--- config.mk ---
export PLATFORM = ihp-sg13g2
export DESIGN_NAME = move_log_fifo
export DESIGN_NICKNAME = d
export VERILOG_FILES = /design/src/rtl/chess_pkg.sv /design/src/rtl/sync_fifo.sv /design/src/rtl/move_log_fifo.sv
export SDC_FILE = /design/constraint.sdc
export NUM_CORES = 1
export LEC_CHECK = 0
export BUFFER_PORTS_ARGS = -buffer_cell sg13g2_buf_2
export CAP_MARGIN = 40
export CORE_MARGIN = 20
export CORE_UTILIZATION = 26
export DETAILED_ROUTE_END_ITERATION = 12
export SYNTH_ARGS = -nofsm -noshare
export SYNTH_HDL_FRONTEND = slang
export SYNTH_SLANG_ARGS = --single-unit
export TNS_END_PERCENT = 30
--- constraint.sdc ---
create_clock -name clk -period 1.8 [get_ports clk]
set_input_delay 0 -clock clk [delete_from_list [all_inputs] [get_ports clk]]
set_output_delay 0 -clock clk [all_outputs]
set_load 0.03 [all_outputs]
--- src/rtl/chess_pkg.sv ---
// Shared chess definitions: piece and color codes, square address width,
// the move record layout and the pairer FSM states.
package chess_pkg;

    localparam int ADDR_W  = 6;
    localparam int PIECE_W = 4;
    localparam int REC_W   = 1 + 2 * (ADDR_W + PIECE_W);

    typedef enum logic [2:0] {
        PIECE_NONE   = 3'd0,
        PIECE_PAWN   = 3'd1,
        PIECE_KNIGHT = 3'd2,
        PIECE_BISHOP = 3'd3,
        PIECE_ROOK   = 3'd4,
        PIECE_QUEEN  = 3'd5,
        PIECE_KING   = 3'd6
    } piece_t;

    typedef enum logic {
        COLOR_WHITE = 1'b0,
        COLOR_BLACK = 1'b1
    } color_t;

    // One logged move: two square writes, or one write that never found a partner.
    typedef struct packed {
        logic               single;
        logic [ADDR_W-1:0]  addr0;
        logic [PIECE_W-1:0] piece0;
        logic [ADDR_W-1:0]  addr1;
        logic [PIECE_W-1:0] piece1;
    } move_rec_t;

    typedef enum logic {
        IDLE = 1'b0,
        HALF = 1'b1
    } pair_state_t;

endpackage

--- src/rtl/sync_fifo.sv ---
// Single-clock FIFO with a registered head word, sticky drop flag and
// synchronous clear. The head register makes the output resettable even
// though the storage array is not.
module sync_fifo #(
    parameter int DEPTH = 16,
    parameter int WIDTH = 21
) (
    input  logic                     clk,
    input  logic                     rst_n,
    input  logic                     clear,
    input  logic                     push,
    input  logic [WIDTH-1:0]         push_data,
    input  logic                     pop_ready,
    output logic                     pop_valid,
    output logic [WIDTH-1:0]         pop_data,
    output logic [$clog2(DEPTH):0]   count,
    output logic                     overflow
);

    localparam int AW = $clog2(DEPTH);
    localparam int CW = AW + 1;

    logic [WIDTH-1:0] mem [DEPTH];
    logic [AW-1:0]    rd_q, wr_q, rd_next;
    logic [CW-1:0]    count_q;
    logic [WIDTH-1:0] head_q;
    logic             overflow_q;
    logic             full, do_pop, do_push, drop;

    assign full     = (count_q == CW'(DEPTH));
    assign do_pop   = (count_q != '0) && pop_ready;
    assign do_push  = push && (!full || do_pop);
    assign drop     = push && full && !do_pop;
    assign rd_next  = rd_q + 1'b1;

    assign pop_valid = (count_q != '0);
    assign pop_data  = head_q;
    assign count     = count_q;
    assign overflow  = overflow_q;

    // Storage array write; contents are don't-care until pointed at.
    always_ff @(posedge clk) begin
        if (do_push) begin
            mem[wr_q] <= push_data;
        end
    end

    // Pointers, occupancy, head word and sticky drop flag.
    always_ff @(posedge clk or negedge rst_n) begin
        if (!rst_n) begin
            rd_q       <= '0;
            wr_q       <= '0;
            count_q    <= '0;
            head_q     <= '0;
            overflow_q <= 1'b0;
        end else if (clear) begin
            rd_q       <= '0;
            wr_q       <= '0;
            count_q    <= '0;
            head_q     <= '0;
            overflow_q <= 1'b0;
        end else begin
            if (do_push) begin
                wr_q <= wr_q + 1'b1;
            end
            if (do_pop) begin
                rd_q <= rd_next;
            end
            if (do_push && !do_pop) begin
                count_q <= count_q + 1'b1;
            end else if (do_pop && !do_push) begin
                count_q <= count_q - 1'b1;
            end
            if (drop) begin
                overflow_q <= 1'b1;
            end
            if (do_pop) begin
                if (count_q > CW'(1)) begin
                    head_q <= mem[rd_next];
                end else if (do_push) begin
                    head_q <= push_data;
                end
            end else if (do_push && count_q == '0) begin
                head_q <= push_data;
            end
        end
    end

endmodule

--- src/rtl/move_log_fifo.sv ---
// Pairs consecutive board square writes into move records and queues them.
// A lone write that waits too long is logged as a single-square record.
module move_log_fifo
    import chess_pkg::*;
#(
    parameter int DEPTH        = 16,
    parameter int PAIR_TIMEOUT = 255
) (
    input  logic                    clk,
    input  logic                    rst_n,
    input  logic                    init,
    input  logic                    chg_en,
    input  logic [5:0]              chg_addr,
    input  logic [3:0]              chg_piece,
    output logic                    rec_valid,
    input  logic                    rec_ready,
    output logic [20:0]             rec_data,
    output logic [$clog2(DEPTH):0]  count,
    output logic                    overflow
);

    localparam int TIMER_W = (PAIR_TIMEOUT < 2) ? 1 : $clog2(PAIR_TIMEOUT);
    localparam logic [TIMER_W-1:0] TIMER_LAST = TIMER_W'(PAIR_TIMEOUT - 1);

    pair_state_t          state_q, state_d;
    logic [ADDR_W-1:0]    addr0_q, addr0_d;
    logic [PIECE_W-1:0]   piece0_q, piece0_d;
    logic [TIMER_W-1:0]   timer_q, timer_d;
    logic                 push;
    move_rec_t            push_rec;

    // Pairer state, latched first half and wait timer.
    always_ff @(posedge clk or negedge rst_n) begin
        if (!rst_n) begin
            state_q  <= IDLE;
            addr0_q  <= '0;
            piece0_q <= '0;
            timer_q  <= '0;
        end else begin
            state_q  <= state_d;
            addr0_q  <= addr0_d;
            piece0_q <= piece0_d;
            timer_q  <= timer_d;
        end
    end

    // Next state and record formation; a partner write beats the timeout.
    always_comb begin
        state_d  = state_q;
        addr0_d  = addr0_q;
        piece0_d = piece0_q;
        timer_d  = timer_q;
        push     = 1'b0;
        push_rec = '0;
        if (init) begin
            state_d = IDLE;
            timer_d = '0;
        end else begin
            case (state_q)
                IDLE: begin
                    if (chg_en) begin
                        addr0_d  = chg_addr;
                        piece0_d = chg_piece;
                        timer_d  = '0;
                        state_d  = HALF;
                    end
                end
                HALF: begin
                    push_rec.addr0  = addr0_q;
                    push_rec.piece0 = piece0_q;
                    if (chg_en) begin
                        push            = 1'b1;
                        push_rec.addr1  = chg_addr;
                        push_rec.piece1 = chg_piece;
                        timer_d         = '0;
                        state_d         = IDLE;
                    end else if (timer_q == TIMER_LAST) begin
                        push            = 1'b1;
                        push_rec.single = 1'b1;
                        timer_d         = '0;
                        state_d         = IDLE;
                    end else begin
                        timer_d = timer_q + 1'b1;
                    end
                end
                default: state_d = IDLE;
            endcase
        end
    end

    sync_fifo #(
        .DEPTH (DEPTH),
        .WIDTH (REC_W)
    ) u_fifo (
        .clk       (clk),
        .rst_n     (rst_n),
        .clear     (init),
        .push      (push),
        .push_data (push_rec),
        .pop_ready (rec_ready),
        .pop_valid (rec_valid),
        .pop_data  (rec_data),
        .count     (count),
        .overflow  (overflow)
    );

endmodule

== Word-level counts from Yosys, hierarchy flattened ==
Memories as Yosys holds them, arrays and structs flattened.
Index checks and enable logic that the tools add are counted.

* Eq/ne operators: 4
* Divide/modulo/power cells: 0
* Reductions and logical operators: 20
* Magnitude comparators: 1
* Mux-type cells: 34
* Bitwise logic cells: 2
* Add/subtract/negate cells: 5
* $mul: 0
* Shift-type cells: 0

{| class="wikitable"
|+ Operator list
! kind !! count
|-
| $mux 21 || 7
|-
| $mux 8 || 4
|-
| $mux 4 || 4
|-
| $pmux 8 s2 || 1
|-
| $mux 5 || 3
|-
| $mux 1 || 13
|-
| $mux 10 || 1
|-
| $add 4x1->4 const B || 2
|-
| $add 8x1->8 const B || 1
|-
| $eq 8x8->1 const B || 1
|-
| $logic_and 1x1->1 || 7
|-
| $reduce_bool 2->1 || 3
|-
| $reduce_bool 3->1 || 2
|-
| $add 5x1->5 const B || 1
|-
| $eq 5x5->1 const B || 1
|-
| $gt 5x1->1 const B || 1
|-
| $logic_not 5->1 || 1
|-
| $reduce_bool 5->1 || 1
|-
| $sub 5x1->5 const B || 1
|-
| $ne 4x4->1 const B || 1
|-
| $logic_not 1->1 || 3
|-
| $ne 3x3->1 const B || 1
|-
| $reduce_and 3->1 || 1
|-
| $not 1->1 || 2
|-
| 3 further kinds || 3
|}

* Bits in writable memories: 336
* Memories kept: 1
* Flip-flop bits (word level): 54
* Output and inout bits: 28
* Bits in read-only memories: 0
* Latch bits: 0

{| class="wikitable"
|+ Memory list
! name !! words !! width !! read ports !! clocked after Yosys merged registers in !! wr ports !! RTL line !! source
|-
| u_fifo.mem || 16 || 21 || 1 || 0 || 1 || sync_fifo.sv:23 || <nowiki>logic [WIDTH-1:0] mem [DEPTH];</nowiki>
|}

== Logic depth before layout (Yosys ltp) ==
Gate-level depths: netlist (run 1).

* Word-level depth: 11
* Depth in mapped cells: 10
* Gate-level depth less buffers: 6

== Cells and area by module ==
From an unflattened synthesis (run 1), not the netlist that was laid out.

* Cells, all modules: 1314
* Area total of the unflattened synthesis: 34277.2 sq um

{| class="wikitable"
|+ By module, submodules not included
! module !! times used !! seq. area each (sq um) !! area an instance (sq um) !! cells an instance
|-
| sync_fifo || 1 || 18174.8 || 32511.8 || 1217
|-
| move_log_fifo || 1 || 930.8 || 1765.4 || 97
|}

== Least setup slack after synthesis (run 1) ==
Ideal clock, no wire load.

* Path kind: register -> register
* Start point: register u_fifo.count_q[2], in the netlist u_fifo.count[2]
* End point: register u_fifo.head_q[9], in the netlist u_fifo.pop_data[9]
* Setup slack: 0.130 ns
* Stages on the path, launching flop included: 8
* Path buffers: 2
* Arrival: 1.551 ns
* Period minus slack after synthesis: 1.670 ns
* Library setup time: 0.119 ns
* Cell sequence: dfrbpq_1 buf_1 nor4_1 nand2_1 a221oi_1 buf_2 mux2_1 a21o_1

* Longest elaborated chain between the ends: 7
* Elaborated cells between the ends (all ways): 15

{| class="wikitable"
|+ RTL lines
! item !! RTL line !! source
|-
| start: declaration || sync_fifo.sv:25 || <nowiki>logic [CW-1:0] count_q;</nowiki>
|-
| start signal: assignment || sync_fifo.sv:70 || <nowiki>count_q <= count_q + 1'b1;</nowiki>
|-
| start signal: assignment || sync_fifo.sv:72 || <nowiki>count_q <= count_q - 1'b1;</nowiki>
|-
| $reduce_bool 5->1 * || - ||
|-
| net rec_valid || move_log_fifo.sv:15 || <nowiki>output logic rec_valid,</nowiki>
|-
| $logic_and 1x1->1 * || sync_fifo.sv:31 || <nowiki>assign do_pop = (count_q != '0) && pop_ready;</nowiki>
|-
| $logic_or 1x1->1 || sync_fifo.sv:32 || <nowiki>assign do_push = push && (!full || do_pop);</nowiki>
|-
| $logic_and 1x1->1 || sync_fifo.sv:32 ||
|-
| $logic_and 1x1->1 || sync_fifo.sv:83 || <nowiki>end else if (do_push && count_q == '0) begin</nowiki>
|-
| $reduce_bool 3->1 (no source line) || - ||
|-
| $reduce_and 2->1 (no source line) || - ||
|-
| end signal: assignment || sync_fifo.sv:79 || <nowiki>head_q <= mem[rd_next];</nowiki>
|-
| end signal: assignment || sync_fifo.sv:81 || <nowiki>head_q <= push_data;</nowiki>
|-
| end signal: assignment || sync_fifo.sv:84 || <nowiki>head_q <= push_data;</nowiki>
|-
| end: declaration || sync_fifo.sv:26 || <nowiki>logic [WIDTH-1:0] head_q;</nowiki>
|}

Mark *: on every way through the listed nets, which the timed path passes. The rest lies on a longest branch.
A chain may end at the register's enable or synchronous reset.

== Worst setup path in the final report (run 1) ==
* Start point: register timer_q[2]
* End point: memory u_fifo.mem[1][14]

* Longest elaborated chain between the ends: 8

{| class="wikitable"
|+ RTL lines
! item !! RTL line !! source
|-
| start: declaration || move_log_fifo.sv:28 || <nowiki>logic [TIMER_W-1:0] timer_q, timer_d;</nowiki>
|-
| start signal: assignment || move_log_fifo.sv:43 || <nowiki>timer_q <= timer_d;</nowiki>
|-
| $eq 8x8->1 || move_log_fifo.sv:77 || <nowiki>end else if (timer_q == TIMER_LAST) begin</nowiki>
|-
| $mux 1 || move_log_fifo.sv:77 ||
|-
| $mux 1 || move_log_fifo.sv:71 || <nowiki>if (chg_en) begin</nowiki>
|-
| $mux 1 || move_log_fifo.sv:59 || <nowiki>case (state_q)</nowiki>
|-
| $mux 1 || move_log_fifo.sv:55 || <nowiki>if (init) begin</nowiki>
|-
| $logic_and 1x1->1 || sync_fifo.sv:32 ||
|-
| $mux 1 || sync_fifo.sv:43 || <nowiki>if (do_push) begin</nowiki>
|-
| $mux 1 (implied by the code) || sync_fifo.sv:44 || <nowiki>mem[wr_q] <= push_data;</nowiki>
|-
| end: declaration || sync_fifo.sv:23 ||
|}

Every way passes these cells.

==> results.txt, run 1 <==
* Run status: complete, no violations
- At the worst endpoint, the arrival time is 1840 ps.
* Area added between synthesis and finish: 20.0%
* First DRT Iteration DRCs: 575
* Antenna diodes: 0
- For this run, the number of Yosys warnings is 1.
* Max IR drop VDD: around 8200 uV
- Number of synthesized register bits: 390
- Design area: approximately 0.04 sq mm
- Total cell area at the placement stage: between 0.03 and 0.04 sq mm
* Final worst path period need: roughly 1700 ps
- The core region is between 0.1 and 0.15 sq mm.
* Startpoint type of the worst setup path: flop
- In the routed layout, each cell is associated on average with a via count of 5.90.
* Worst slew pin tran: approximately 420 ps
- Leak: about 5600 nW
- The number of pins with negative max-slew slack in the final report was 0.
* Count of port buffers added during placement: 42
* Max Root-Sink Buffers: 3
- Largest driver fanout on the critical path: 8
- Of the cells placed in the final design, the portion with a size suffix greater than 1 is 0.0999.
- Power density over the cells: 567 mW/mm^2
- The number of different library cells used by synthesis comes to 31.
- Setup tns final: 0 ps
- Between clock sinks in the finished design, the worst skew comes to roughly 4.5 ps.
* Dpl hpwl: approximately 48000 um
- Tightest Hold Check Type: primary input to async pin
- Amount of wire on Metal3 after detailed routing: 27500 um
* Count of endpoints failing setup in the final report: 0
- # H-tree levels: 3
- Remaining antenna violation count: 0
- After global routing the overflow that remains totals 0.
- Initial antenna violation count: 0
- In this run the vertical extent of the chip is between 300 and 400 um.
- Final clock period utilization by the worst path: 0.945
- Maximum number of pins on one net before global-route repair: 9
* Gp weighted congestion: roughly 0.48
* Upper clock frequency limit: 588 MHz
- Avg WL per Cell: slightly below 30 um
- Horizontal extent of the die: about 400 um
- Clock tree from TritonCTS: done
- Max-fanout violation count: 0
- Fin. Hold Viols: 0
- Dividing the synthesized area by the synthesized cell count gives between 20 and 25 sq um.
* Total Wirelength: 63300 um
* Data required time at the worst endpoint: 1940 ps
- Via count of the first global-routing pass: approximately 13000
- Sink Count: 390
- The setup path with the least slack is of type flop to flop.
- Tap cells: 0
- In this run the critical register-to-register path is launched from timer_q[2]$_DFFE_PN0P_.
* Die Footprint: about 0.16 sq mm
* Num ports: between 40 and 50
- Vias: about 13000
* Metal4 routed WL: between 1000 and 1500 um
* Clk root buf: sg13g2_buf_16
- Placement Rows: between 90 and 100
- Clock tree synthesis inserted a total of 58 buffers.
- Initial core utilization: 0.264
- Max-cap violations: 0
- The share of the Yosys chip area taken by registers is 0.578.
- The worst pin sits at a relative slew slack of 0.833.
* Setup crit end kind: flop
* Post-route Metal2 wirelength: around 35000 um
* Mapped Area: ~0.033 sq mm
- The clock reaches the later pin of the worst-skew pair after roughly 280 ps.
* Router iterations before antenna repair: 4
- Clk slew on worst S/H paths: around 30 ps
- For this run, the post-layout net count is ~2200.
- Global-route wire length before repair: roughly 96000 um
* Combined global-route utilization of all metal layers: 0.0513
* Residual DRC count: 0
- Number of cells produced by synthesis: approximately 1600
- Origin of the worst setup path: timer_q[2]$_DFFE_PN0P_
registers in the layout, indices dropped and copies added, names as in the netlist:
| register | cells |
|---|---|
| piece0_q | 4 |
| u_fifo.overflow | 1 |
| state_q | 1 |
| u_fifo.wr_q | 4 |
| addr0_q | 6 |
| timer_q | 8 |
| u_fifo.pop_data | 21 |
| u_fifo.mem | 336 |
| u_fifo.rd_q | 4 |
| u_fifo.count | 5 |
per-layer routing:
layer   track usage  up-vias  part of all wire
Metal3       0.0820      191              0.43
Metal1            -     6796                 -
Metal5            0        -                 0
Metal4     0.000159        0             0.021
Metal2        0.128     5835              0.54
synth_stat cells:
cell	count	share of area
sg13g2_a21o_1	12	0.0046
sg13g2_or4_1	2	0.00088
sg13g2_nand4_1	4	0.0013
sg13g2_and2_1	12	0.0033
sg13g2_mux2_1	29	0.016
sg13g2_inv_1	20	0.0033
sg13g2_or3_1	1	0.00038
sg13g2_nand3b_1	1	0.00038
sg13g2_a21oi_1	11	0.0030
sg13g2_or2_1	4	0.0011
sg13g2_o21ai_1	370	0.10
sg13g2_dfrbpq_1	390	0.58
sg13g2_nand2_1	384	0.084
sg13g2_nor2b_1	11	0.0030
sg13g2_nand2b_1	3	0.00082
sg13g2_buf_4	62	0.027
sg13g2_buf_2	24	0.0066
sg13g2_a22oi_1	9	0.0030
sg13g2_nor3_1	12	0.0033
sg13g2_xor2_1	6	0.0026
sg13g2_nor4_2	1	0.00066
sg13g2_and3_1	3	0.0012
sg13g2_nand3_1	19	0.0052
sg13g2_xnor2_1	12	0.0053
sg13g2_mux4_1	96	0.11
sg13g2_buf_1	85	0.019
sg13g2_tiehi	1	0.00022
sg13g2_nor4_1	3	0.00099
sg13g2_buf_8	4	0.0029
sg13g2_nor2_1	31	0.0068
sg13g2_a221oi_1	6	0.0026
cells by family (layout without fill, tap and decap cells):
kind of cell | count (synthesis) | count (layout) | synth area share
AND/OR/NAND/NOR | 491 | 491 | 0.114
AO/OA/AOI/OAI | 408 | 408 | 0.115
flip-flops | 390 | 390 | 0.578
buffers and inverters | 195 | 404 | 0.0586
multiplexers | 125 | 125 | 0.127
XOR/XNOR | 18 | 18 | 0.00791
other | 1 | 336 | 0.000220
repair_timing:
| action | CTS | global route |
|---|---|---|
| endpoints found under the setup margin | 0 | 179 |
| gates resized for setup | 0 | 11 |
| hold endpoints to repair | 20 | 0 |
| setup buffers | 0 | 10 |
| hold buffers | 13 | 0 |
cell type report:
class	count	area (sq um)
clock buffer	65	2950
clock inverter	1	7.26
fill	7943	85500
inverter	20	109
multi-input combinational	1042	12000
sequential	390	19100
tie	336	2440
timing repair buffer	318	3060
layout by cell type (no fill, tap or decap), drive strengths merged:
cell         instances
xnor2               12
mux4                96
nand3b               1
nand3               19
nor3                12
nand2              384
nor4                 4
or3                  1
or4                  2
buf                370
a21o                12
and2                12
a22oi                9
dfrbpq             390
xor2                 6
nor2                31
inv                 21
nor2b               11
nand4                4
a21oi               11
dlygate4sd3         13
or2                  4
nand2b               3
tiehi              336
o21ai              370
mux2                29
a221oi               6
and3                 3
critical path, stage by stage, from the launching register on:
cell,delay (ps)
sg13g2_dfrbpq_2,200
sg13g2_nand4_1,140
sg13g2_or4_1,230
sg13g2_a221oi_1,160
sg13g2_buf_2,150
sg13g2_buf_1,110
sg13g2_nand3_1,140
sg13g2_buf_4,150
sg13g2_buf_1,160
sg13g2_o21ai_1,120
worst paths after layout:
kind,endpoint,slack [ps],cells after the start
hold / removal,timer_q[5]$_DFFE_PN0P_,80,2
hold reg to reg,u_fifo.pop_data[13]$_DFFE_PN0P_,280,2
setup / recovery,u_fifo.mem[1][14]$_DFFE_PP_,100,9
setup reg to reg,u_fifo.mem[1][14]$_DFFE_PP_,100,9
max in group asynchronous,u_fifo.pop_data[7]$_DFFE_PN0P_,1360,3
min in group clk,u_fifo.pop_data[13]$_DFFE_PN0P_,280,2
stage by stage:
step                hold slack, ps   util  setup slack (ps)  instances  power [mW]
global route                  52.4  0.317             -9.02       2172        23.0
CTS                           24.7  0.316              13.7       2162        22.5
floorplan                     97.0      -               130       1963        14.1
global placement               213  0.290              93.5       2083        14.7
finish                        81.3  0.317              99.1       2172        22.5
detailed placement             214  0.290              40.9       2083        14.7
report_power, final:
part	internal [mW]	total (mW)	switching [mW]
registers	12.0	12.1	0.0787
logic	1.47	2.54	1.08
clock network	5.24	7.86	2.61
(Power assumes the default switching activity.)
==> run 2: changes to the inputs <==
Settings changed: CORE_MARGIN 20 to 22.
==> run 2 against run 1 <==
Against the previous run:
- fmax hardly changed
- clock skew rose by 4.8 ps
- count of clock-buffer cells in the layout is the same
- die area is 2.0% higher
- critical path type unchanged
- critical endpoint is now u_fifo.mem[6][18]$_DFFE_PP_
- largest cell class unchanged
- largest power group unchanged
==> results.txt, run 2 (synthesis gave the netlist of run 1 again) <==
* Run status: complete, no violations
- Leak: 5670 nW (+1.5%)
- The power density relative to cell area was 567 mW/mm^2 (about the same).
* Tightest Hold Check Type: flop to flop
* Worst-case headroom to the max-slew limit: 0.844 (+0.0109)
* Upper clock frequency limit: 588 MHz (about the same)
- First DRT Iteration DRCs: 610 (+6.1%)
- Total Wirelength: 63500 um (+0.25%)
* Setup crit end kind: flop
- Die Span Y: 401 um (+1.0%)
* Number of nets at the end of the flow: 2179 (-0.092%)
* Delay of the slowest critical-path stage: 210 ps (-20 ps)
- Count of endpoints failing setup in the final report: 0 (unchanged)
- Maximum number of pins on one net before global-route repair: 9 (unchanged)
* Sink Count: 390 (unchanged)
- The number of maximum-capacitance constraint violations was 0 (unchanged).
- Horizontal extent of the die: 401 um (+1.0%)
- The clock buffer count from CTS is 58 (unchanged).
* Max-slew violation count: 0 (unchanged)
- The post-route fraction of the period consumed by the critical path is 0.944 (about the same).
- Switching share of power: 0.168 (+0.000618)
* Router iterations before antenna repair: 4 (unchanged)
- The worst path required time is 1950 ps (about the same).
- Area added between synthesis and finish: 19.9% (about the same)
* Residual DRC count: 0 (unchanged)
* Share of power burned in registers: 0.537 (about the same)
* Initial antenna violation count: 0 (unchanged)
- The tapcell count is 0 (unchanged).
- Reg-to-reg endpoint: u_fifo.mem[6][18]$_DFFE_PP_
* Share of power burned in the clock network: 0.350 (about the same)
- The library cell used most frequently in the layout, excluding fill and tap cells, is sg13g2_dfrbpq_1.
* Max-fanout violation count: 0 (unchanged)
- The signal on the critical path passes through nand4_1 -> or4_1 -> a221oi_1 -> buf_4 -> buf_4 -> nand3_1 -> buf_2 -> buf_4 -> o21ai_1.
- The buffer depth of the longest clock path was 3 (unchanged).
- Max IR drop VDD: 9170 uV (+12%)
- The remaining global-route overflow came to 0 (unchanged).
- The mean number of vias per cell was 5.97 (+1.2%).
* Cells on Worst Hold Path: 2
- Avg WL per Cell: 29.3 um (+0.34%)
- On the critical path, the stage with the largest delay is an instance of sg13g2_dfrbpq_2.
* Slack of the worst reg-to-reg path: 100 ps (about the same)
- The worst hold path terminates at u_fifo.pop_data[12]$_DFFE_PN0P_.
- Via count of the first global-routing pass: 13200 (-0.63%)
- Die Footprint: 0.160 sq mm (+2.0%)
- The final standard cell count with taps included and fillers excluded came to 2170 (-0.092%).
- The total net switching power came to 3.77 mW (+0.32%).
- The cell that appears most often on the critical path is sg13g2_buf_4.
- In this run the most critical hold path is launched from u_fifo.pop_data[12]$_DFFE_PN0P_.
- Dpl hpwl: 47800 um (-0.42%)
- The share of cells above drive strength 1 was 0.101 (+0.00147).
- The data arrival time of the critical path is 1850 ps (about the same).
* Kind of critical path: flop to flop
* Num ports: 43 (unchanged)
- Core Region: 0.127 sq mm (+1.1%)
* Skew-Pair Late Insertion Delay: 290 ps (about the same)
* Fill count: 8066 (+1.5%)
- Setup ws final: 101 ps (+1.57 ps)
- The worst setup path is launched from a flop.
- The placed cell count is 2076 (-0.34%).
- Power share of the combinational group: 0.113 (about the same)
- Leaving out fill and tap cells, the most frequent cells in the layout are sg13g2_dfrbpq_1, sg13g2_nand2_1, sg13g2_o21ai_1.
- # H-tree levels: 3 (unchanged)
* Amount of wire on Metal3 after detailed routing: 28000 um (+1.6%)
- Gp weighted congestion: 0.459 (-4.1%)
- More flip-flops sit in one register than any other, and that register is u_fifo.mem.
* Global-route wire length before repair: 95000 um (-0.71%)
* Vias: 13000 (+1.1%)
* Placement Rows: 94 (+1.1%)
- The clock slew at the register clock pins of the worst setup and hold paths was 30 ps (about the same).
- Final clock skew: 9.27 ps (+4.75 ps)
* Remaining antenna violation count: 0 (unchanged)
* Metal4 routed WL: 1610 um (+21%)
* Combined global-route utilization of all metal layers: 0.0509 (-0.000450)
* Clock tree from TritonCTS: done
- The initial standard-cell utilization of the core came to 0.261 (-0.00281).
- The count of buffers from port buffering came to 42 (unchanged).
- Antenna diodes: 0 (unchanged)
- The shortest period the worst path allows came to 1700 ps (-1.57 ps).
* Post-route Metal2 wirelength: 33900 um (-1.6%)
- The slew of the pin with the lowest slew margin came to 391 ps (-27.4 ps).
- The flip-flop count of the largest register after layout was 336 (unchanged).
- The setup slack after placement is -38.5 ps (-79.3 ps).
- The cell count of the worst reg-to-reg path was 9 (unchanged).
- The total internal power came to 18.7 mW (-0.12%).
- The worst register-to-register path begins at timer_q[2]$_DFFE_PN0P_.
* Fin. Hold Viols: 0 (unchanged)
* Clk root buf: sg13g2_buf_16
- The largest fanout on the critical path was 8 (unchanged).
==> run 2: cell count changes in the layout (fill, tap and decap cells not counted), sizes merged <==
cell,delta
buf,-3
dlygate4sd3,+1
==> run 2: worst max-delay path by stage <==
stage                     slack, ps  cells past startpoint                        start                             end
final                           100                      9       timer_q[2]$_DFFE_PN0P_     u_fifo.mem[6][18]$_DFFE_PP_
after global routing           -0.1                      9       timer_q[2]$_DFFE_PN0P_     u_fifo.mem[3][20]$_DFFE_PP_
after CTS                       0.4                      9       timer_q[3]$_DFFE_PN0P_      u_fifo.mem[6][5]$_DFFE_PP_
after detailed placement        -40                      9       timer_q[2]$_DFFE_PN0P_     u_fifo.mem[6][18]$_DFFE_PP_
after global placement            6                     10       timer_q[2]$_DFFE_PN0P_     u_fifo.mem[6][16]$_DFFE_PP_
after floorplan                 130                      7  u_fifo.count[2]$_DFFE_PN0P_  u_fifo.pop_data[9]$_DFFE_PN0P_
==> run 2: layout make-up <==
| class | count | area [sq um] | share of cell area |
|---|---|---|---|
| clock buffers | 65 | 2950 | 0.0744 |
| inverters | 20 | 109 | 0.00275 |
| multi-input cells | 1042 | 12000 | 0.303 |
| tie cells | 336 | 2440 | 0.0615 |
| repair buffers | 316 | 3020 | 0.0762 |
| clock inverters | 1 | 7.26 | 0.000183 |
| flip-flops and latches | 390 | 19100 | 0.482 |
==> run 2: power groups by stage <==
stage	sequential [mW]	clock, mW	combinational [mW]
floorplan	12.2	0	1.87
global placement	12.2	0	2.50
detailed placement	12.2	0	2.51
CTS	12.1	7.93	2.53
global route	12.1	8.24	2.67
finish	12.1	7.87	2.54
==> run 2: through the flow <==
step / power, mW / hold slack [ps] / setup TNS (ps) / util / instance area, sq um
after floorplan: 14.1 / 97.0 / 0 / - / 35500
after global placement: 14.7 / 217 / 0 / 0.286 / 36200
after detailed placement: 14.7 / 217 / -154 / 0.286 / 36200
after CTS: 22.5 / 213 / 0 / 0.312 / 39400
after global routing: 23.0 / 207 / -0.118 / 0.313 / 39600
final: 22.5 / 276 / 0 / 0.313 / 39600
==> run 2: timing repair <==
action                     CTS  global route
setup endpoints to repair   32           226
resized for setup            4            29
hold endpoints to repair    30             0
setup buffers                4            11
hold buffers                14             0
pin swaps                    1             4
==> run 2: critical path, delay by kind of cell (launching register included) <==
kind                   cells  cell delay, ps
AO/OA/AOI/OAI              2             260
flip-flops                 1             210
buffers and inverters      4             560
AND/OR/NAND/NOR            3             530
==> run 2: metal layers <==
layer   vias up  share of wire  track usage
Metal2     5978           0.53        0.127
Metal3      192           0.44       0.0810
Metal1     6788              -            -
Metal5        -              0            0
Metal4        0          0.025     0.000421
